<file path="src/rtl/instruction_fetch_stage_if.sv">
// instruction_fetch_stage_if: redirect/stall controls, instruction memory port and IF/ID outputs
interface instruction_fetch_stage_if;
  logic        Stall;
  logic        Branch_Taken;
  logic [31:0] Branch_Target;
  logic        Jump;
  logic [31:0] Jump_Target;
  logic [31:0] Imem_Addr;
  logic [31:0] Imem_Data;
  logic [31:0] IFID_Instruction;
  logic [31:0] IFID_PC_Plus4;
  logic        IFID_Valid;
  logic [5:0]  Opcode;
  logic [5:0]  Function;
  logic        Misalign;
  modport master (
    output Stall, Branch_Taken, Branch_Target, Jump, Jump_Target, Imem_Data,
    input  Imem_Addr, IFID_Instruction, IFID_PC_Plus4, IFID_Valid, Opcode, Function, Misalign
  );
  modport slave (
    input  Stall, Branch_Taken, Branch_Target, Jump, Jump_Target, Imem_Data,
    output Imem_Addr, IFID_Instruction, IFID_PC_Plus4, IFID_Valid, Opcode, Function, Misalign
  );
endinterface

</file>
<file path="src/rtl/instruction_fetch_stage.sv">
// instruction_fetch_stage: PC register with branch/jump redirect, stall hold and IF/ID pipeline register
module instruction_fetch_stage #(
  parameter logic [31:0] RESET_PC = 32'h0000_0000
) (
  input logic Clk,
  input logic Reset_n,
  instruction_fetch_stage_if.slave bus
);
  typedef enum logic {BOOT, RUN} state_t;
  state_t r_state, w_state_nxt;
  logic [31:0] r_pc, w_pc_nxt, r_instr, w_instr_nxt, r_pc4, w_pc4_nxt, w_target;
  logic r_valid, w_valid_nxt, r_misalign, w_misalign_nxt, w_redirect;
  assign w_redirect = bus.Branch_Taken | bus.Jump;
  assign w_target = bus.Branch_Taken ? bus.Branch_Target : bus.Jump_Target;
  always_comb begin
    w_state_nxt = RUN;
    w_pc_nxt = r_pc;
    w_instr_nxt = r_instr;
    w_pc4_nxt = r_pc4;
    w_valid_nxt = r_valid;
    w_misalign_nxt = r_misalign;
    if (r_state == BOOT) begin
      w_instr_nxt = '0;
      w_pc4_nxt = '0;
      w_valid_nxt = 1'b0;
    end else if (w_redirect) begin
      w_pc_nxt = {w_target[31:2], 2'b00};
      w_instr_nxt = '0;
      w_pc4_nxt = '0;
      w_valid_nxt = 1'b0;
      w_misalign_nxt = r_misalign | (w_target[1:0] != 2'b00);
    end else if (!bus.Stall) begin
      w_pc_nxt = r_pc + 32'd4;
      w_instr_nxt = bus.Imem_Data;
      w_pc4_nxt = r_pc + 32'd4;
      w_valid_nxt = 1'b1;
    end
  end
  always_ff @(posedge Clk or negedge Reset_n) begin
    if (!Reset_n) begin
      r_state <= BOOT;
      r_pc <= RESET_PC;
      r_instr <= '0;
      r_pc4 <= '0;
      r_valid <= 1'b0;
      r_misalign <= 1'b0;
    end else begin
      r_state <= w_state_nxt;
      r_pc <= w_pc_nxt;
      r_instr <= w_instr_nxt;
      r_pc4 <= w_pc4_nxt;
      r_valid <= w_valid_nxt;
      r_misalign <= w_misalign_nxt;
    end
  end
  assign bus.Imem_Addr = r_pc;
  assign bus.IFID_Instruction = r_instr;
  assign bus.IFID_PC_Plus4 = r_pc4;
  assign bus.IFID_Valid = r_valid;
  assign bus.Opcode = r_instr[31:26];
  assign bus.Function = r_instr[5:0];
  assign bus.Misalign = r_misalign;
endmodule

</file>
<file path="src/flat_wrapper.sv">
// flat-port wrapper written by rule: the top's interface ports become plain ports
module instruction_fetch_stage_flat 
#(
  parameter logic [31:0] RESET_PC = 32'h0000_0000
)
  (Clk, Reset_n, bus_Stall, bus_Branch_Taken, bus_Branch_Target, bus_Jump, bus_Jump_Target, bus_Imem_Data, bus_Imem_Addr, bus_IFID_Instruction, bus_IFID_PC_Plus4, bus_IFID_Valid, bus_Opcode, bus_Function, bus_Misalign);
  instruction_fetch_stage_if bus_i ();
  input logic Clk;
  input logic Reset_n;
  input wire logic [$bits(bus_i.Stall)-1:0] bus_Stall;
  input wire logic [$bits(bus_i.Branch_Taken)-1:0] bus_Branch_Taken;
  input wire logic [$bits(bus_i.Branch_Target)-1:0] bus_Branch_Target;
  input wire logic [$bits(bus_i.Jump)-1:0] bus_Jump;
  input wire logic [$bits(bus_i.Jump_Target)-1:0] bus_Jump_Target;
  input wire logic [$bits(bus_i.Imem_Data)-1:0] bus_Imem_Data;
  output wire logic [$bits(bus_i.Imem_Addr)-1:0] bus_Imem_Addr;
  output wire logic [$bits(bus_i.IFID_Instruction)-1:0] bus_IFID_Instruction;
  output wire logic [$bits(bus_i.IFID_PC_Plus4)-1:0] bus_IFID_PC_Plus4;
  output wire logic [$bits(bus_i.IFID_Valid)-1:0] bus_IFID_Valid;
  output wire logic [$bits(bus_i.Opcode)-1:0] bus_Opcode;
  output wire logic [$bits(bus_i.Function)-1:0] bus_Function;
  output wire logic [$bits(bus_i.Misalign)-1:0] bus_Misalign;
  assign bus_i.Stall = bus_Stall;
  assign bus_i.Branch_Taken = bus_Branch_Taken;
  assign bus_i.Branch_Target = bus_Branch_Target;
  assign bus_i.Jump = bus_Jump;
  assign bus_i.Jump_Target = bus_Jump_Target;
  assign bus_i.Imem_Data = bus_Imem_Data;
  assign bus_Imem_Addr = bus_i.Imem_Addr;
  assign bus_IFID_Instruction = bus_i.IFID_Instruction;
  assign bus_IFID_PC_Plus4 = bus_i.IFID_PC_Plus4;
  assign bus_IFID_Valid = bus_i.IFID_Valid;
  assign bus_Opcode = bus_i.Opcode;
  assign bus_Function = bus_i.Function;
  assign bus_Misalign = bus_i.Misalign;
  instruction_fetch_stage #(.RESET_PC(RESET_PC)) u_core (.Clk(Clk), .Reset_n(Reset_n), .bus(bus_i));
endmodule
</file>
<file path="config.mk">
export PLATFORM = ihp-sg13g2
export DESIGN_NAME = instruction_fetch_stage_flat
export DESIGN_NICKNAME = d
export VERILOG_FILES = /design/src/rtl/instruction_fetch_stage_if.sv /design/src/rtl/instruction_fetch_stage.sv /design/src/flat_wrapper.sv
export SDC_FILE = /design/constraint.sdc
export NUM_CORES = 1
export LEC_CHECK = 0
export BUFFER_PORTS_ARGS = -buffer_cell sg13g2_buf_4
export CAP_MARGIN = 20
export CELL_PAD_IN_SITES_DETAIL_PLACEMENT = 1
export CELL_PAD_IN_SITES_GLOBAL_PLACEMENT = 1
export CORE_UTILIZATION = 25
export DETAILED_ROUTE_END_ITERATION = 12
export PLACE_DENSITY = 0.6
export SYNTH_ARGS = -nofsm -noshare
export SYNTH_HDL_FRONTEND = slang
export SYNTH_SLANG_ARGS = --single-unit
</file>
<file path="constraint.sdc">
create_clock -name Clk -period 1.6 [get_ports Clk]
set_clock_uncertainty 0.15 [all_clocks]
set_input_delay 0.32 -clock Clk [delete_from_list [all_inputs] [get_ports Clk]]
set_output_delay 0.32 -clock Clk [all_outputs]
set_load 0.005 [all_outputs]
</file>
==> results of run 1 <==
==> how the worst max path moves through the flow <==
stage                                   endpoint                     start  slack [ps]  depth (start not counted)
CTS                     u_core.bus.Imem_Addr[30]  u_core.bus.Imem_Addr[11]          20                          8
global route        u_core.bus.IFID_PC_Plus4[23]   u_core.bus.Imem_Addr[2]         -40                          7
global placement        u_core.bus.Imem_Addr[22]  u_core.bus.Imem_Addr[12]         -20                          8
detailed placement      u_core.bus.Imem_Addr[22]  u_core.bus.Imem_Addr[11]         -50                          8
finish                  u_core.bus.Imem_Addr[30]  u_core.bus.Imem_Addr[12]         100                          8
floorplan               u_core.bus.Imem_Addr[23]  u_core.bus.Imem_Addr[10]          80                          8
==> flip-flops by register name, indices dropped and copies added (netlist names) <==
name                         count
u_core.bus.Misalign              1
u_core.bus.IFID_Valid            1
u_core.bus.IFID_Instruction     32
u_core.bus.IFID_PC_Plus4        30
u_core.bus.Imem_Addr            30
u_core.r_state                   1
==> cell families after synthesis <==
group / count (synthesis)
buffers and inverters: 92
flip-flops: 95
multiplexers: 4
other: 2
AO/OA/AOI/OAI: 191
AND/OR/NAND/NOR: 236
XOR/XNOR: 26
==> routing by layer <==
layer,global-route usage,share of wire,vias up,wire [um]
Metal3,0.1389,0.53,17,15760
Metal2,0.1557,0.47,2500,14030
Metal1,-,-,2887,-
Metal4,0,0.0042,0,127
Metal5,0,0,-,0
==> repair_timing <==
action                                  4_1_cts  5_1_grt
endpoints found under the hold margin         0        0
pin swaps                                     1        9
endpoints found under the setup margin       14       17
setup buffers                                 3        4
gates resized for setup                       2        9
==> synth_stat cells (2+ instances only) <==
cell type / instances
or2_1: 2
dfrbpq_1: 95
nor3_1: 10
or4_1: 4
nand2b_1: 3
inv_1: 14
buf_8: 2
nand2_1: 30
mux2_1: 4
nand4_1: 14
buf_2: 5
nor2b_1: 18
and4_1: 3
nor2_1: 72
nand3_1: 18
nor4_1: 4
nand3b_1: 3
a221oi_1: 11
xnor2_1: 14
a21oi_1: 86
and2_1: 43
o21ai_1: 71
buf_1: 66
xor2_1: 12
a21o_1: 8
and3_1: 8
buf_4: 5
a22oi_1: 15
nor4_2: 2
==> final cells by class <==
| type | instances | area share |
|---|---|---|
| sequential | 95 | 0.3281 |
| tie | 5 | 0.002558 |
| multi-input combinational | 457 | 0.3121 |
| clock buffer | 17 | 0.05283 |
| timing repair buffer | 355 | 0.2987 |
| inverter | 14 | 0.005372 |
| clock inverter | 1 | 0.0003837 |
==> cells in the final DEF, fill, tap and decap left out, types with 7 or more instances in the layout <==
cell	count
nand3_1	18
o21ai_1	71
nand4_1	14
nor3_1	10
dfrbpq_1	95
a221oi_1	11
a21o_1	8
buf_2	21
nand2_1	30
xnor2_1	14
nor2_1	71
nor2b_1	18
a21oi_1	86
and2_1	43
inv_1	15
buf_1	118
and3_1	8
buf_4	210
a22oi_1	15
buf_16	16
buf_8	7
xor2_1	12
==> through the flow <==
| step | power, uW | hold slack, ps | cells | worst slack, ps |
|---|---|---|---|---|
| 6_report | 6655 | 47.59 | 944 | 95.10 |
| 5_1_grt | 6907 | 12.56 | 944 | -36.81 |
| 4_1_cts | 6721 | 12.71 | 940 | 15.23 |
| 3_5_place_dp | 4463 | 144.1 | 919 | -50.07 |
| 3_3_place_gp | 4457 | 138.9 | 919 | -19.77 |
| 2_1_floorplan | 3882 | 132.2 | 649 | 78.09 |
==> where the power goes <==
group / total (uW) / internal [uW] / switching (uW)
clock: 2240 / 1500 / 736
sequential: 3450 / 3380 / 68.7
combinational: 968 / 484 / 484
total: 6660 / 5360 / 1290
==> critical path, cell delays in order (launching register included) <==
cell and delay (ps):
dfrbpq_1 180, nand4_1 150, buf_2 120, buf_2 90, or4_1 270, nor4_2 110
buf_2 130, nand4_1 120, nand3_1 70
==> key figures, run 1 <==
Floorplan
  – Area of the die: approximately 0.054 mm2
  – Initial Util: 0.2574
  – # rows: 51
  – Tap Cells: 0
  – Horiz. Die Dim: between 200 and 250 um
  – Core Area: about 0.038 mm2
  – Chip height: between 200 and 250 um
  – I/O pins: 211

STA
  – Slew margin rel.: 0.8935
  – Final worst path period share: 0.9406
  – Max-fanout violation count: 1
  – Slew Limit Fails: 0
  – Unrepaired setup endpoints after global routing: true
  – Final hold vios: 0
  – TNS Setup: 0 ps
  – Worst Max-Slew Pin Slew: approximately 270 ps
  – Min Tclk post-route: around 1500 ps
  – Max Clk Rate: 664.5 MHz
  – Final setup violating endpoints: 0

Global routing
  – Initial antenna violation count: 0
  – Largest net degree at the start of global routing: 17
  – Tot GR Track Use: 0.07348
  – Vias in the first global route: approximately 6,200
  – GRT overflow: 0
  – First-pass GRT wire length: roughly 45 mm

Logic synthesis
  – XOR/XNOR Fraction of Synth Area: 0.03855
  – Most used flip-flop cell after synthesis: dfrbpq_1
  – Cell taking the most area after synthesis: dfrbpq_1
  – Synth top area share: 0.4754
  – Area contributors post-synth: dfrbpq_1 (48%), a21oi_1 (8.0%), o21ai_1 (6.6%)
  – Simple-gate share of the synthesized area: 0.2148
  – Compound-Gate Fraction of Synth Area: 0.1888
  – Post-synthesis register bit count: 95
  – Sequential-to-total area share from yosys stat: 0.4754
  – Largest family of logic cells by synthesized area: simple AND/OR/NAND/NOR gates
  – Yosys Warn Count: 1
  – Multiplexer share of the synthesized area: 0.007413
  – Distinct cells, synth: 33
  – Mapped Cells: 646
  – Post-synthesis cell area: 0.009791 mm2
  – Syn Area/Cell: roughly 15 um2

Routing
  – Routed len/inst: around 32 um
  – 1st-iter DRT viols: a little over 200
  – Vias/cell: approximately 5.7
  – Routed Antenna Nets: 0
  – Drt total wl: ~30 mm
  – DRC: 0
  – DR vias: 5,404
  – Pre-Repair DR Iteration Count: 4

Clock network
  – CTS tree: done
  – Worst skew pair latency: roughly 300 ps
  – CTS hold repair buffers: 0
  – Clk sinks: 95
  – Longest Clk Path Bufs: 2
  – Htree depth: 4
  – Clock root buffer: buf_8
  – Num CTS Buffers: 17
  – CTS clk-pin slew, worst paths: 30 ps

Finish
  – Final core occ: 0.3730
  – Share of cells above drive strength 1: 0.2754
  – Fin nets: between 1,000 and 1,500
  – Area grow syn2layout: 44.89%
  – # fillers: between 2,000 and 3,000
  – Final Cell Area: ~0.014 mm2
  – Multi-input logic area: 0.004427 mm2
  – Register area: 0.004654 mm2
  – ANT cells: 0

Setup path
  – Reg2Reg Setup Slack: ~95 ps
  – R2R depth: 8
  – Type of the worst setup path: reg2reg
  – Crit. End Element: flop
  – Worst r2r src: u_core.bus.Imem_Addr[12]
  – CP arrival: 1530 ps
  – FF-to-FF End: u_core.bus.Imem_Addr[30]
  – Nature of the critical path startpoint: flop
  – Crit path max fanout: 4
  – Required @ worst endpoint: around 1600 ps

Power
  – Lkg Pwr: around 1.5 uW
  – Maximum VDD drop: 10.62 mV
  – PwrDens: about 470 mW/mm2

Min path
  – Hold Path Stages: 3
  – Hold Crit Start: bus_Imem_Data[27]
  – Hold EP: u_core.bus.IFID_Instruction[27]
  – Worst hold path type: in2reg

Place
  – Final Wtd Congestion: ~0.56
  – Post-DP HPWL: 24.99 mm
  – Placed Area: roughly 0.013 mm2
  – PortBufs: between 200 and 250

Outcome
  – Outcome: finished, violations left
  – Failing checks: max-fanout violations

Job
  – Max-Cap Viols: 0
Power figures use the tool's default switching activity.
==> run 2: changes to the inputs <==
--- a/config.mk
+++ b/config.mk
@@ -5,13 +5,15 @@
 export SDC_FILE = /design/constraint.sdc
 export NUM_CORES = 1
 export LEC_CHECK = 0
-export BUFFER_PORTS_ARGS = -buffer_cell sg13g2_buf_4
+export BUFFER_PORTS_ARGS = -buffer_cell sg13g2_buf_2
 export CAP_MARGIN = 20
 export CELL_PAD_IN_SITES_DETAIL_PLACEMENT = 1
 export CELL_PAD_IN_SITES_GLOBAL_PLACEMENT = 1
 export CORE_UTILIZATION = 25
 export DETAILED_ROUTE_END_ITERATION = 12
+export GPL_ROUTABILITY_DRIVEN = 0
 export PLACE_DENSITY = 0.6
+export SLEW_MARGIN = 40
 export SYNTH_ARGS = -nofsm -noshare
 export SYNTH_HDL_FRONTEND = slang
 export SYNTH_SLANG_ARGS = --single-unit
==> run 2 against run 1 <==
Against the previous run: the flow still finishes with violations (max-fanout violations); sequential share of layout area grew 2.8 points; flip-flop and latch count is the same; worst hold slack gained 2.9 ps; register-to-register slack is essentially flat; routed wire length grew 0.20%; first-iteration DRC count shrank 17%; critical path type unchanged.
==> key figures, run 2 (same netlist as run 1, synthesis figures left out) <==
Clock network
  – Worst skew pair latency: ~300 ps
  – Clk sinks: 95
  – CTS tree: done
  – CTS clk-pin slew, worst paths: approximately 30 ps
  – Htree depth: 4
  – Clock root buffer: buf_8
  – Num CTS Buffers: 17
  – CTS hold repair buffers: 0
  – Longest Clk Path Bufs: 2

Setup path
  – CP arrival: approximately 1500 ps
  – Crit. End Element: flop
  – Type of the worst setup path: reg2reg
  – Required @ worst endpoint: ~1600 ps
  – Crit path max fanout: 7
  – Worst Setup EP: u_core.bus.Imem_Addr[27]
  – Reg2Reg Setup Slack: 90 ps
  – Critical path startpoint: u_core.bus.Imem_Addr[5]
  – R2R depth: 7
  – Worst r2r src: u_core.bus.Imem_Addr[5]
  – FF-to-FF End: u_core.bus.Imem_Addr[27]
  – Nature of the critical path startpoint: flop

STA
  – Unrepaired setup endpoints after global routing: true
  – Final hold vios: 0
  – Slew Limit Fails: 0
  – Final worst path period share: 0.9465
  – Min Tclk post-route: 1514 ps
  – Max-fanout violation count: 1
  – Worst Max-Slew Pin Slew: 310.7 ps
  – Final setup violating endpoints: 0
  – Slew margin rel.: 0.8761
  – Max Clk Rate: between 600 and 700 MHz

Finish
  – ANT cells: 0
  – Number of flip-flops in the largest register: 32
  – Leading cell type in the layout, fill and taps excluded: buf_2
  – Fin nets: 1,049
  – # fillers: between 2,000 and 3,000
  – Final Cell Area: about 0.013 mm2
  – Fin cells: approximately 950
  – Area grow syn2layout: 33.82%
  – Commonest cells after routing, fill and taps aside: buf_2 (222), buf_1 (124), dfrbpq_1 (92)
  – Share of cells above drive strength 1: 0.2714

Floorplan
  – Core Area: 0.03803 mm2
  – Horiz. Die Dim: about 230 um
  – Area of the die: around 0.054 mm2
  – Initial Util: 0.2574
  – Tap Cells: 0
  – # rows: 51
  – I/O pins: roughly 210
  – Chip height: ~230 um

Power
  – Lkg Pwr: approximately 1.6 uW
  – PwrDens: 499.5 mW/mm2
  – Switching share of power: 0.1968
  – Sw Pwr: approximately 1300 uW
  – Reg power frac: 0.528
  – Clock power share: 0.341
  – Combinational Power Share: 0.131
  – Pint: ~5300 uW
  – Maximum VDD drop: around 11 mV

Routing
  – Drt total wl: 29.98 mm
  – Routed len/inst: 31.66 um
  – DRC: 0
  – DR vias: between 5,000 and 6,000
  – Pre-Repair DR Iteration Count: 4
  – Vias/cell: approximately 5.7
  – 1st-iter DRT viols: 167
  – Routed Antenna Nets: 0

Global routing
  – First-pass GRT wire length: ~44 mm
  – Vias in the first global route: approximately 6,000
  – Largest net degree at the start of global routing: 17
  – Initial antenna violation count: 0
  – GRT overflow: 0
  – Tot GR Track Use: 0.07171

Place
  – Dpl cells: just over 900
  – Placed Area: approximately 0.012 mm2
  – Post-DP HPWL: 25.01 mm
  – PortBufs: 206

Job
  – Max-Cap Viols: 0

Min path
  – Worst hold path type: in2reg

Outcome
  – Outcome: finished, violations left
  – Failing checks: max-fanout violations
-- run 2: changes by cell type in the layout (fill, tap and decap cells not counted), sizes merged --
cell  previous run  this run
buf            372       375
-- run 2: metal layers --
metal	share of wire	vias to the layer above	routed length, um	track usage
Metal2	0.49	2487	14760	0.1564
Metal5	0	-	0	0
Metal3	0.51	8	15210	0.1321
Metal4	0.00050	0	15	0
Metal1	-	2895	-	-
-- run 2: power by group through the flow --
| stage | clock (uW) | combinational (uW) | sequential (uW) |
|---|---|---|---|
| global placement | 0 | 856 | 3480 |
| floorplan | 0 | 397 | 3480 |
| detailed placement | 0 | 863 | 3480 |
| finish | 2230 | 857 | 3460 |
| global route | 2360 | 957 | 3470 |
| CTS | 2270 | 867 | 3460 |
-- run 2: final cells by class --
class	count	area [um2]	area share
flip-flops and latches	95	4659	0.3556
multi-input cells	457	4402	0.3360
repair buffers	358	3173	0.2422
clock buffers	17	749.3	0.05719
inverters	14	76.20	0.005816
tie cells	5	36.29	0.002770
clock inverters	1	5.443	0.0004155
-- run 2: worst min path at each step --
stage	depth (start not counted)	slack, ps	end	startpoint
floorplan	2	130	u_core.bus.IFID_Valid	u_core.bus.IFID_Valid
global placement	2	140	u_core.bus.IFID_PC_Plus4[7]	u_core.bus.IFID_PC_Plus4[7]
detailed placement	2	140	u_core.bus.IFID_PC_Plus4[7]	u_core.bus.IFID_PC_Plus4[7]
CTS	3	10	u_core.bus.IFID_Instruction[28]	bus_Imem_Data[28]
global route	3	30	u_core.bus.IFID_Instruction[23]	bus_Imem_Data[23]
finish	3	50	u_core.bus.IFID_Instruction[28]	bus_Imem_Data[28]
-- run 2: repair_timing --
item,4_1_cts,5_1_grt
gates resized for setup,0,6
endpoints found under the hold margin,0,0
setup endpoints to repair,0,26
setup buffers,0,5
-- run 2: worst max-delay path: stages, from the launching register on --
cell and delay, ps:
dfrbpq_2 210, nand4_1 200, nor4_2 220, buf_8 130, nand4_1 170, buf_1 130
o21ai_1 100, a22oi_1 80
-- run 2: stage by stage --
step	power (uW)	hold WS [ps]	setup TNS, ps	util	setup WS [ps]
floorplan	3882	132.2	0	-	78.09
global placement	4337	135.0	0	0.3223	17.29
detailed placement	4347	143.5	-392.0	0.3225	-75.52
CTS	6593	13.54	0	0.3424	30.63
global route	6789	28.72	-20.82	0.3445	-16.21
finish	6545	50.47	0	0.3445	85.67
==> run 3: changes to the inputs <==
--- a/config.mk
+++ b/config.mk
@@ -5,14 +5,15 @@
 export SDC_FILE = /design/constraint.sdc
 export NUM_CORES = 1
 export LEC_CHECK = 0
-export BUFFER_PORTS_ARGS = -buffer_cell sg13g2_buf_2
 export CAP_MARGIN = 20
 export CELL_PAD_IN_SITES_DETAIL_PLACEMENT = 1
 export CELL_PAD_IN_SITES_GLOBAL_PLACEMENT = 1
 export CORE_UTILIZATION = 25
 export DETAILED_ROUTE_END_ITERATION = 12
+export DONT_BUFFER_PORTS = 1
 export GPL_ROUTABILITY_DRIVEN = 0
-export PLACE_DENSITY = 0.6
+export MAX_ROUTING_LAYER = Metal4
+export PLACE_DENSITY = 0.51
 export SLEW_MARGIN = 40
 export SYNTH_ARGS = -nofsm -noshare
 export SYNTH_HDL_FRONTEND = slang
==> run 3 against run 2 <==
Against the previous run: the flow finishes with violations (negative hold slack, max-fanout violations); largest cell class unchanged; flip-flop and latch count stayed put; core utilization down 4.5 points; critical endpoint is now u_core.bus.IFID_PC_Plus4[23]; via count decreased by 10%; non-clock buffer count fell by 218; maximum frequency down 1.9%; clock power about the same; critical path type unchanged; count of clock-buffer cells in the layout did not move; register-to-register slack worse by 30 ps.
==> key figures, run 3 (same netlist as run 1, synthesis figures left out) <==
Outcome
  – Outcome: finished, violations left
  – Failing checks: negative hold slack, max-fanout violations

Power
  – PwrDens: about 560 mW/mm2
  – Sw Pwr: around 1200 uW
  – Maximum VDD drop: approximately 4.0 mV
  – Switching share of power: 0.1890
  – Clock power share: 0.355
  – Pint: 5140 uW
  – Reg power frac: 0.548
  – Power, Total: approximately 6300 uW
  – Combinational Power Share: 0.097
  – Lkg Pwr: between 1.5 and 2 uW

Floorplan
  – Initial Util: 0.2574
  – Core Area: ~0.038 mm2
  – Tap Cells: 0
  – Chip height: 232.9 um
  – # rows: 51
  – I/O pins: 211
  – Area of the die: approximately 0.054 mm2
  – Horiz. Die Dim: between 200 and 250 um

Setup path
  – Type of the worst setup path: reg2reg
  – CP arrival: roughly 1600 ps
  – Crit path max fanout: 8
  – Crit path largest cell delay: between 200 and 250 ps
  – FF-to-FF End: u_core.bus.IFID_PC_Plus4[23]
  – Nature of the critical path startpoint: flop
  – Crit. End Element: flop
  – Critical path's most frequent cell: nand4_1
  – Crit-path cells: nand4_1 > buf_2 > nor4_2 > buf_8 > buf_16 > nand4_1 > xor2_1 > a21oi_1
  – Slowest library cell on the worst path: dfrbpq_2
  – Crit path depth: 8
  – Largest delay contributor family on the critical path: simple AND/OR/NAND/NOR gates
  – WP buf/inv: 3
  – Critical path startpoint: u_core.bus.Imem_Addr[4]
  – Required @ worst endpoint: approximately 1600 ps
  – R2R depth: 8
  – Worst r2r src: u_core.bus.Imem_Addr[4]
  – Worst Setup EP: u_core.bus.IFID_PC_Plus4[23]
  – Reg2Reg Setup Slack: around 56 ps

STA
  – Final worst path period share: 0.9649
  – Slew margin rel.: 0.8857
  – Worst Max-Slew Pin Slew: ~290 ps
  – PnR worst setup slack: between 50 and 60 ps
  – Slew Limit Fails: 0
  – Min Tclk post-route: approximately 1500 ps
  – Max-fanout violation count: 1
  – Final hold vios: 15
  – Hold slack: -33.48 ps
  – Final setup violating endpoints: 0
  – Max Clk Rate: roughly 650 MHz
  – Unrepaired setup endpoints after global routing: true
  – TNS Setup: 0 ps

Routing
  – 1st-iter DRT viols: between 150 and 200
  – DR vias: around 4,800
  – Routed len/inst: ~40 um
  – Pre-Repair DR Iteration Count: 4
  – Routed Antenna Nets: 0
  – DR WL Metal3: between 10 and 15 mm
  – Drt total wl: 28.97 mm
  – Vias/cell: ~6.6
  – WL Metal2: between 10 and 15 mm
  – Metal4 WL post-DR: just over 500 um
  – DRC: 0

Finish
  – Final core occ: 0.2994
  – Area grow syn2layout: 16.31%
  – Commonest cells after routing, fill and taps aside: dfrbpq_1 (91), a21oi_1 (86), buf_1 (86)
  – ANT cells: 0
  – Number of flip-flops in the largest register: 32
  – Fin nets: 831
  – Leading cell type in the layout, fill and taps excluded: dfrbpq_1
  – Share of cells above drive strength 1: 0.06447

Clock network
  – CTS clk-pin slew, worst paths: 30 ps
  – Htree depth: 4
  – Clock root buffer: buf_8
  – CTS tree: done
  – Clk sinks: 95
  – Num CTS Buffers: 17
  – Worst skew pair latency: 310 ps
  – Longest Clk Path Bufs: 2

Global routing
  – GRT overflow: 0
  – Vias in the first global route: roughly 5,300
  – First-pass GRT wire length: 41.95 mm
  – Tot GR Track Use: 0.09646
  – Largest net degree at the start of global routing: 96
  – Initial antenna violation count: 0

Place
  – PortBufs: 0
  – Post-DP HPWL: approximately 22 mm
  – DP Worst Slack: -21.73 ps

Min path
  – Worst hold path type: in2reg

Job
  – Max-Cap Viols: 0
==> run 3: changes by cell type in the layout (fill, tap and decap cells not counted), sizes merged <==
cell / previous run / this run
dlygate4sd3: 0 / 33
buf: 375 / 124
==> run 3: power groups by stage <==
stage	logic (uW)	clock network, uW	registers, uW
after floorplan	397	0	3480
after global placement	559	0	3500
after detailed placement	569	0	3500
after CTS	622	2310	3470
after global routing	691	2410	3490
final	615	2250	3480
==> run 3: worst min-delay path by stage <==
stage                           from                           to  slack [ps]  depth (start not counted)
2_1_floorplan  u_core.bus.IFID_Valid        u_core.bus.IFID_Valid         130                          2
3_3_place_gp   u_core.bus.IFID_Valid        u_core.bus.IFID_Valid         170                          2
3_5_place_dp     u_core.bus.Misalign          u_core.bus.Misalign         170                          1
4_1_cts                    bus_Stall  u_core.bus.IFID_PC_Plus4[5]           2                          2
5_1_grt                    bus_Stall        u_core.bus.IFID_Valid           4                          1
6_report                   bus_Stall        u_core.bus.IFID_Valid         -30                          1
==> run 3: repair_timing <==
action / 4_1_cts / 5_1_grt
gates resized for setup: 1 / 12
setup endpoints to repair: 7 / 19
hold buffers: 32 / 1
setup buffers: 2 / 4
hold endpoints to repair: 32 / 1
pin swaps: 4 / 7
gates cloned: 0 / 0
==> run 3: metrics by stage <==
step,area (um2),cells
after floorplan,9812,649
after global placement,9972,672
after detailed placement,9972,672
after CTS,11270,724
after global routing,11390,729
final,11390,729
==> run 3: final cells by class <==
class | instances | area [um2]
Clock buffer | 17 | 749.3
Clock inverter | 1 | 5.443
Fill cell | 2737 | 26640
Inverter | 14 | 76.20
Multi-Input combinational cell | 457 | 4424
Sequential cell | 95 | 4661
Tie cell | 5 | 36.29
Timing Repair Buffer | 140 | 1435
==> run 3: per-layer routing <==
layer,global-route usage,up-vias,share of wire
Metal3,0.1231,44,0.50
Metal5,-,-,0
Metal2,0.1587,2338,0.49
Metal1,-,2452,-
Metal4,0.00008031,0,0.018
